===== config.mk =====
export PLATFORM = asap7
export DESIGN_NAME = inst_fetch
export DESIGN_NICKNAME = d
export VERILOG_FILES = /design/src/rtl/vpu_pkg.sv /design/src/rtl/fetch_buf.sv /design/src/rtl/inst_fetch.sv
export SDC_FILE = /design/constraint.sdc
export NUM_CORES = 1
export LEC_CHECK = 0
export BUFFER_PORTS_ARGS = -buffer_cell BUFx2_ASAP7_75t_R
export CORE_MARGIN = 2
export CORE_UTILIZATION = 60
export CORNER = TC
export DETAILED_ROUTE_END_ITERATION = 16
export PLACE_DENSITY = 0.89
export SYNTH_ARGS = -nofsm -noshare
export SYNTH_HDL_FRONTEND = slang
export SYNTH_HIERARCHICAL = 1
export SYNTH_MINIMUM_KEEP_SIZE = 0
export SYNTH_SLANG_ARGS = --single-unit

===== constraint.sdc =====
# times in ps, capacitances in fF
create_clock -name clk -period 880 [get_ports clk]
set_input_delay 0 -clock clk [delete_from_list [all_inputs] [get_ports clk]]
set_output_delay 0 -clock clk [all_outputs]
set_load 5 [all_outputs]

===== src/rtl/vpu_pkg.sv =====
// Shared VPU definitions: default widths, instruction-register field layout
// and the fetch-stage FSM encoding.
package vpu_pkg;

  localparam int VPU_DATA_W = 32;
  localparam int VPU_ADDR_W = 8;

  // IR field positions, shared with execute; isrc overlays rsrc2 when imm_mode=1
  localparam int OPER_TYPE_MSB = 31;
  localparam int OPER_TYPE_LSB = 28;
  localparam int RDST_MSB      = 27;
  localparam int RDST_LSB      = 24;
  localparam int RSRC1_MSB     = 23;
  localparam int RSRC1_LSB     = 20;
  localparam int IMM_MODE_BIT  = 19;
  localparam int RSRC2_MSB     = 18;
  localparam int RSRC2_LSB     = 15;
  localparam int ISRC_MSB      = 18;
  localparam int ISRC_LSB      = 0;

  typedef enum logic [1:0] {
    FS_RUN,
    FS_DRAIN,
    FS_HALTED
  } fetch_state_e;

endpackage


===== src/rtl/fetch_buf.sv =====
// Two-entry {instr, pc} FIFO. The head entry lives in dedicated registers so
// the execute-facing outputs come straight from flops.
module fetch_buf
  import vpu_pkg::*;
#(
  parameter int ADDR_W = VPU_ADDR_W,
  parameter int DATA_W = VPU_DATA_W
) (
  input  logic              clk,
  input  logic              rst,
  input  logic              push,
  input  logic [DATA_W-1:0] push_instr,
  input  logic [ADDR_W-1:0] push_pc,
  input  logic              pop,
  input  logic              flush,
  output logic [DATA_W-1:0] head_instr,
  output logic [ADDR_W-1:0] head_pc,
  output logic              full,
  output logic              empty,
  output logic [1:0]        count
);

  logic [DATA_W-1:0] tail_instr;
  logic [ADDR_W-1:0] tail_pc;

  // NOTE: the storage is reset too, because head_* drive ir_out/pc_out and
  // those must read as zero out of reset; only two entries, so it is cheap.
  always_ff @(posedge clk or posedge rst) begin
    if (rst) begin
      count      <= 2'd0;
      head_instr <= '0;
      head_pc    <= '0;
      tail_instr <= '0;
      tail_pc    <= '0;
    end else if (flush) begin
      count <= 2'd0;
    end else begin
      unique case ({push, pop})
        2'b10: begin
          if (count == 2'd0) begin
            head_instr <= push_instr;
            head_pc    <= push_pc;
          end else begin
            tail_instr <= push_instr;
            tail_pc    <= push_pc;
          end
          count <= count + 2'd1;
        end
        2'b01: begin
          head_instr <= tail_instr;
          head_pc    <= tail_pc;
          count      <= count - 2'd1;
        end
        2'b11: begin
          // Simultaneous push/pop: occupancy unchanged, queue shifts by one
          if (count == 2'd1) begin
            head_instr <= push_instr;
            head_pc    <= push_pc;
          end else begin
            head_instr <= tail_instr;
            head_pc    <= tail_pc;
            tail_instr <= push_instr;
            tail_pc    <= push_pc;
          end
        end
        default: ;
      endcase
    end
  end

  assign full  = (count == 2'd2);
  assign empty = (count == 2'd0);

endmodule


===== src/rtl/inst_fetch.sv =====
// Instruction fetch stage: issues word reads to a 1-cycle synchronous imem,
// buffers the returned words and hands them to execute over valid/ready.
module inst_fetch
  import vpu_pkg::*;
#(
  parameter int                ADDR_W   = VPU_ADDR_W,
  parameter int                DATA_W   = VPU_DATA_W,
  parameter logic [ADDR_W-1:0] RESET_PC = '0
) (
  input  logic              clk,
  input  logic              rst,
  output logic              imem_en,
  output logic [ADDR_W-1:0] imem_addr,
  input  logic [DATA_W-1:0] imem_rdata,
  output logic [DATA_W-1:0] ir_out,
  output logic [ADDR_W-1:0] pc_out,
  output logic              ir_valid,
  input  logic              ir_ready,
  input  logic              redirect_valid,
  input  logic [ADDR_W-1:0] redirect_pc,
  input  logic              halt,
  output logic              halted
);

  fetch_state_e      state;
  logic [ADDR_W-1:0] pc;
  logic [ADDR_W-1:0] resp_pc;
  logic              live;
  logic              outstanding;
  logic              squash;
  logic              pop;
  logic              push;
  logic              buf_empty;
  logic              buf_full_unused;
  logic [1:0]        buf_count;
  logic [2:0]        credit_sum;

  assign pop  = ir_valid && ir_ready;
  assign push = outstanding && !squash;

  // NOTE: issue is decided combinationally from this cycle's pop; a registered
  // decision could not keep one-per-cycle throughput without overflowing the
  // two-entry buffer when ready drops.
  always_comb begin
    credit_sum = {1'b0, buf_count} + {2'b00, outstanding} - {2'b00, pop};
    imem_en    = live && (state == FS_RUN) && !halt && (credit_sum < 3'd2);
    imem_addr  = imem_en ? pc : '0;
  end

  always_ff @(posedge clk or posedge rst) begin
    if (rst) begin
      state       <= FS_RUN;
      pc          <= RESET_PC;
      resp_pc     <= '0;
      live        <= 1'b0;
      outstanding <= 1'b0;
      squash      <= 1'b0;
    end else begin
      live        <= 1'b1;
      outstanding <= imem_en;
      // A request issued in the redirect cycle returns next cycle and is dropped
      squash      <= redirect_valid && imem_en;
      if (imem_en) resp_pc <= pc;

      if (redirect_valid) pc <= redirect_pc;
      else if (imem_en)   pc <= pc + ADDR_W'(1);

      unique case (state)
        FS_RUN:    if (halt) state <= outstanding ? FS_DRAIN : FS_HALTED;
        FS_DRAIN: begin
          if (!halt)             state <= FS_RUN;
          else if (!outstanding) state <= FS_HALTED;
        end
        FS_HALTED: if (!halt) state <= FS_RUN;
        default:   state <= FS_RUN;
      endcase
    end
  end

  fetch_buf #(
    .ADDR_W (ADDR_W),
    .DATA_W (DATA_W)
  ) u_buf (
    .clk        (clk),
    .rst        (rst),
    .push       (push),
    .push_instr (imem_rdata),
    .push_pc    (resp_pc),
    .pop        (pop),
    .flush      (redirect_valid),
    .head_instr (ir_out),
    .head_pc    (pc_out),
    .full       (buf_full_unused),
    .empty      (buf_empty),
    .count      (buf_count)
  );

  assign ir_valid = !buf_empty;
  assign halted   = (state == FS_HALTED);

endmodule


==> metrics.md, run 1 <==
| Metric | Value |
|---|---|
| Setup Buffers After CTS | `0` |
| Clock Latency Late Sink | `66 ps` |
| Final net count | `889` |
| Maxcap violations | `0` |
| Synth Instances | `511` |
| CTS H-tree lvls | `3` |
| Total number of vias | `just over 6000` |
| FILL cells | `503` |
| Final period util | `0.5408` |
| Remaining DRCs | `0` |
| Crit path from | `u_buf/count[1]$_DFFE_PP0P_` |
| Pre-Repair DR Iteration Count | `4` |
| Fin cells | `931` |
| Port bufs | `95` |
| Total gr overflow | `0` |
| R2r setup slk | `404 ps` |
| Critical path class | `flop to flop` |
| Post-cts sizing count | `0` |
| HP Class | `primary input to async pin` |
| VDD IR max | `between 5000 and 6000 uV` |
| Endpoints failing setup | `0` |
| Slew @ Worst Pin | `305.1 ps` |
| Vias in the first global route | `5729` |
| DP Cell Count | `760` |
| Final Hold Fails | `2` |
| CTS buffer count | `9` |
| Leak | `65.90 nW` |
| Post-layout min period | `475.9 ps` |
| Avg WL per Cell | `between 1.5 and 2 um` |
| DIE WIDTH | `about 15 um` |
| Root buf cell | `BUFx4` |
| CTS Sinks | `103` |
| CP max FO | `58` |
| GPL Wtd Cong | `around 0.56` |
| CTS tree | `built` |
| Number of diodes | `0` |
| Layout cell share with drive strength beyond 1 | `0.4028` |
| Reg2reg start | `u_buf/count[1]$_DFFE_PP0P_` |
| Initial DRC Count | `177` |
| ANT nets after route | `0` |
| RSZ-0062 raised after global routing | `no` |
| Drt via density | `between 6 and 7` |
| Mean Syn Cell Area | `0.1521 um^2` |
| Most frequent cells in the layout | `BUFx2 (250), TIEHIx1 (104), DFFASRHQNx1 (103)` |
| Fin. max-slew vios | `0` |
| Drt total wl | `1714 um` |
| Starting Density | `0.6220` |
| Die Height | `15.38 um` |
| Clock transition at path regs | `29 ps` |
| Worst hold margin | `-3.603 ps` |
| Commonest non-fill, non-tap cell in the layout | `BUFx2` |
| Die Footprint | `roughly 240 um^2` |
| Setup Skew | `4.744 ps` |
| Max clock buf depth | `2` |
| Startpoint Class | `flop` |
| Worst Setup End Kind | `flop` |
| Highest clock rate | `2101 MHz` |
| Failing checks | `hold timing` |
| Setup TNS Final | `0 ps` |
| Hpwl dp | `1053 um` |
| Relative slew slack | `0.04653` |
| Yosys warns | `33` |
| CP Data Required Time | `931 ps` |
| First-pass GRT wire length | `about 2800 um` |
| Status | `finished, violations left` |
| Synthesis-to-layout area growth | `29.87%` |
| # rows | `41` |
| GRT Util Overall | `0.08985` |
| Mapped Area | `77.71 um^2` |
| P per Cell Area | `between 6000 and 7000 nW/um^2` |
| Worst EP arrival | `526 ps` |
| Largest net degree at the start of global routing | `83` |
| I/O pin cnt | `96` |
| CORE AREA | `124.9 um^2` |
state kept, by name, summed over array words and instances (netlist names):
signal / flops
u_buf/tail_instr: 32
pc: 8
state: 2
live: 1
u_buf/count: 2
u_buf/head_instr: 32
squash: 1
outstanding: 1
resp_pc: 8
u_buf/tail_pc: 8
u_buf/head_pc: 8
report_power, final:
group	total [mW]	switching [mW]	leakage, nW	internal (mW)
sequential	0.282	0.0532	18.6	0.229
clock	0.0831	0.0457	2.47	0.0373
combinational	0.307	0.170	44.9	0.137
worst max-delay path: stages (launching register included):
cell and delay (ps):
DFFASRHQNx1 88, AND2x2 37, INVx2 12, AND2x2 32, XOR2x1 30, AO211x2 71, BUFx3 89, OA21x2 48
BUFx2 19
per-stage QoR:
| stage | util | hold slack, ps | cell area (um^2) | worst slack [ps] | power (mW) |
|---|---|---|---|---|---|
| after floorplan | - | -5.386 | 82.17 | 569.1 | 0.5219 |
| after global placement | 0.7018 | 24.15 | 87.68 | 448.2 | 0.5621 |
| after detailed placement | 0.7018 | 25.11 | 87.68 | 437.5 | 0.5692 |
| after CTS | 0.8066 | 0.3130 | 100.8 | 416.7 | 0.6680 |
| after global routing | 0.8078 | 0.5234 | 100.9 | 390.6 | 0.6931 |
| final | 0.8078 | -3.603 | 100.9 | 404.1 | 0.6722 |
timing repair:
item / 4_1_cts / 5_1_grt
hold buffers: 153 / 2
endpoints found under the setup margin: 0 / 0
hold endpoints to repair: 97 / 2
final cells by class:
cell class	instances	area [um^2]	share of cell area
clock buffer	13	1.677	0.01661
clock inverter	3	0.2624	0.002600
inverter	70	3.149	0.03120
multi-input combinational	301	31.19	0.3090
sequential	103	39.05	0.3869
tap	82	2.391	0.02369
tie	104	4.549	0.04507
timing repair buffer	255	18.66	0.1849
layer usage:
metal	GRT usage	wire (um)	part of all wire
M3	0.1951	912	0.53
M4	0.02608	213	0.12
M2	0.1889	525	0.31
M6	0	0	0
M7	0	0	0
M5	0.02643	63	0.037
worst paths after layout:
check	endpoint	cells past startpoint
worst max-delay path	u_buf/tail_instr[22]$_DFFE_PP0P_	8
worst min-delay path	u_buf/count[1]$_DFFE_PP0P_	4
worst max register to register	u_buf/tail_instr[22]$_DFFE_PP0P_	8
worst min register to register	u_buf/head_instr[21]$_DFFE_PP0P_	1
max in group asynchronous	u_buf/head_instr[12]$_DFFE_PP0P_	4
min in group clk	pc[6]$_DFFE_PP0P_	6
(Power assumes the default switching activity.)
==> run 2, diff against run 1 <==
CORE_UTILIZATION = 58   (was 60)
PLACE_DENSITY = 0.87   (was 0.89)
clock period = 480 ps   (was 880 ps; I/O delays follow)
==> run 2 against run 1 <==
The flow now finishes without violations. Setup slack worse by 360 ps. Clock skew down 0.20 ps. Cell area up 1.0%. Clock power up 82%. Global-route usage about the same. Routed wire length up 4.1%. Final cell count up 1.4%. Core utilization down 2.6 points. Sequential share of layout area down 0.39 points. Critical path type is now flop to output port. Largest cell class unchanged.
==> metrics.md, run 2 (synthesized netlist as in run 1, its figures left out) <==
| Metric | Value |
|---|---|
| Clock Latency Late Sink | `66 ps (about the same)` |
| FILL cells | `527 (+4.8%)` |
| Top Registers | `u_buf/head_instr (32), u_buf/tail_instr (32)` |
| CORE AREA | `130.4 um^2 (+4.4%)` |
| Endpoints failing setup | `0 (unchanged)` |
| Post-cts sizing count | `0 (unchanged)` |
| Avg WL per Cell | `1.890 um (+2.7%)` |
| Commonest non-fill, non-tap cell in the layout | `BUFx2` |
| Gr busiest metal | `M3` |
| Setup Buffers After CTS | `0 (unchanged)` |
| VDD IR max | `4706 uV (-14%)` |
| Drt total wl | `1784 um (+4.1%)` |
| M3 wire len | `971 um (+6.5%)` |
| Leak | `67.45 nW (+2.3%)` |
| Fin cells | `944 (+1.4%)` |
| Die Footprint | `242.6 um^2 (+2.6%)` |
| GR M4 Demand/Resource | `0.02548 (-0.0005998)` |
| Final worst slack | `44.16 ps (-359.9 ps)` |
| Relative slew slack | `0.2399 (+0.1934)` |
| Starting Density | `0.5958 (-0.02621)` |
| DP Worst Slack | `109.2 ps (-328.3 ps)` |
| Min-delay src | `halt` |
| Final Hold Fails | `0 (-2)` |
| Clock transition at path regs | `28 ps (about the same)` |
| Hpwl dp | `1111 um (+5.5%)` |
| Remaining DRCs | `0 (unchanged)` |
| Worst Setup End Kind | `output port` |
| Die Height | `15.58 um (+1.3%)` |
| Hold-fix buffers at CTS | `158 (+3.3%)` |
| CTS buffer count | `9 (unchanged)` |
| Port bufs | `95 (unchanged)` |
| CTS Sinks | `103 (unchanged)` |
| Fin. max-slew vios | `0 (unchanged)` |
| Total gr overflow | `0 (unchanged)` |
| Max clock buf depth | `2 (unchanged)` |
| P per Cell Area | `12220 nW/um^2 (+83%)` |
| Largest net degree at the start of global routing | `56 (-33%)` |
| CP Data Required Time | `480 ps (-451 ps)` |
| Drt via density | `6.475 (-0.84%)` |
| CP cell instances | `AND2x2 -> INVx2 -> AND5x1 -> NOR3x1 -> NAND2x2 -> INVx5 -> BUFx2` |
| Most frequent cells in the layout | `BUFx2 (260), TIEHIx1 (104), DFFASRHQNx1 (103)` |
| Pre-Repair DR Iteration Count | `4 (unchanged)` |
| Highest clock rate | `roughly 2300 MHz` |
| Worst path max stage delay | `89 ps (about the same)` |
| M3 usage | `0.1952 (about the same)` |
| M2 usage | `0.1874 (-0.001480)` |
| Reg2reg start | `u_buf/count[1]$_DFFE_PP0P_` |
| ANT nets after route | `0 (unchanged)` |
| RSZ-0062 raised after global routing | `no` |
| Status | `finished clean` |
| GRT Util Overall | `0.08959 (-0.0002606)` |
| Critical path class | `flop to output port` |
| First-pass GRT wire length | `2883 um (+3.1%)` |
| # rows | `42 (+2.4%)` |
| Setup TNS Final | `0 ps (unchanged)` |
| Worst Reg-to-Reg Cells | `9 (+1)` |
| Root buf cell | `BUFx4` |
| Hold EP | `state[1]$_DFFE_PP0P_` |
| Number of diodes | `0 (unchanged)` |
| Worst EP arrival | `436 ps (-91 ps)` |
| I/O pin cnt | `96 (unchanged)` |
| Hold Crit Depth | `5` |
| HP Class | `primary input to flop` |
| Maxcap violations | `0 (unchanged)` |
| DP Cell Count | `765 (+0.66%)` |
| WL M2 | `576 um (+9.7%)` |
| CP max FO | `16 (-72%)` |
| DIE WIDTH | `15.58 um (+1.3%)` |
| Layout cell share with drive strength beyond 1 | `0.4105 (+0.007638)` |
| Vias in the first global route | `5716 (-0.23%)` |
| R2r setup slk | `56 ps (-348 ps)` |
| Fin area | `102.0 um^2 (+1.0%)` |
| Total number of vias | `6112 (+0.54%)` |
| RR Endpoint | `u_buf/head_instr[31]$_DFFE_PP0P_` |
| Initial DRC Count | `286 (+62%)` |
| CTS H-tree lvls | `3 (unchanged)` |
| GPL Wtd Cong | `0.5421 (-2.9%)` |
| Post-DP Area | `88.18 um^2 (+0.57%)` |
| Post-layout min period | `435.8 ps` |
| M4 WL post-DR | `179 um (-16%)` |
| Startpoint Class | `flop` |
| Setup Skew | `4.544 ps (-0.2003 ps)` |
| Slowest stage cell on the critical path | `DFFASRHQNx1` |
| CTS tree | `built` |
| Final period util | `0.9080` |
| Slew @ Worst Pin | `243.2 ps (-61.89 ps)` |
| Final net count | `900 (+1.2%)` |
| Synthesis-to-layout area growth | `31.20%` |
-- run 2: worst max-delay path by stage --
stage	depth (start not counted)	startpoint	to	slack, ps
global route	7	u_buf/count[1]$_DFFE_PP0P_	imem_addr[5]	24
CTS	7	u_buf/count[1]$_DFFE_PP0P_	imem_addr[5]	45
detailed placement	7	u_buf/count[1]$_DFFE_PP0P_	u_buf/head_instr[31]$_DFFE_PP0P_	109
global placement	7	u_buf/count[1]$_DFFE_PP0P_	u_buf/head_instr[25]$_DFFE_PP0P_	115
floorplan	8	u_buf/count[0]$_DFFE_PP0P_	u_buf/tail_pc[0]$_DFFE_PP0P_	169
finish	7	u_buf/count[1]$_DFFE_PP0P_	imem_en	44
-- run 2: critical path: cells and delay by family (launching register included) --
kind	cells	cell delay (ps)
flops	1	89
buf+inv	3	68
simple gates	4	208
-- run 2: metrics by stage --
stage / power (mW) / util / hold slack [ps]
2_1_floorplan: 0.9567 / - / -5.386
3_3_place_gp: 1.033 / 0.6761 / 23.95
3_5_place_dp: 1.045 / 0.6761 / 23.97
4_1_cts: 1.235 / 0.7789 / -16.91
5_1_grt: 1.284 / 0.7817 / 0.1946
6_report: 1.246 / 0.7817 / 2.647
-- run 2: power breakdown --
group	total, mW	switching [mW]	internal [mW]
logic	0.577	0.318	0.259
registers	0.518	0.0980	0.420
clock network	0.151	0.0823	0.0688
total	1.25	0.498	0.748
-- run 2: cell type report --
cell class                 instances  area [um^2]  area share
sequential                       103        39.05      0.3830
multi-input combinational        301        31.19      0.3059
timing repair buffer             266        19.68      0.1931
tie                              104        4.549     0.04462
inverter                          70        3.149     0.03089
tap                               84        2.449     0.02402
clock buffer                      15        1.793     0.01759
clock inverter                     1       0.1021    0.001001
-- run 2: layer usage --
layer  share of wire  up-vias
M4              0.10       59
M7                 0        -
M1                 -     2271
M3              0.54      456
M6                 0        0
M2              0.32     3326
M5             0.031        0
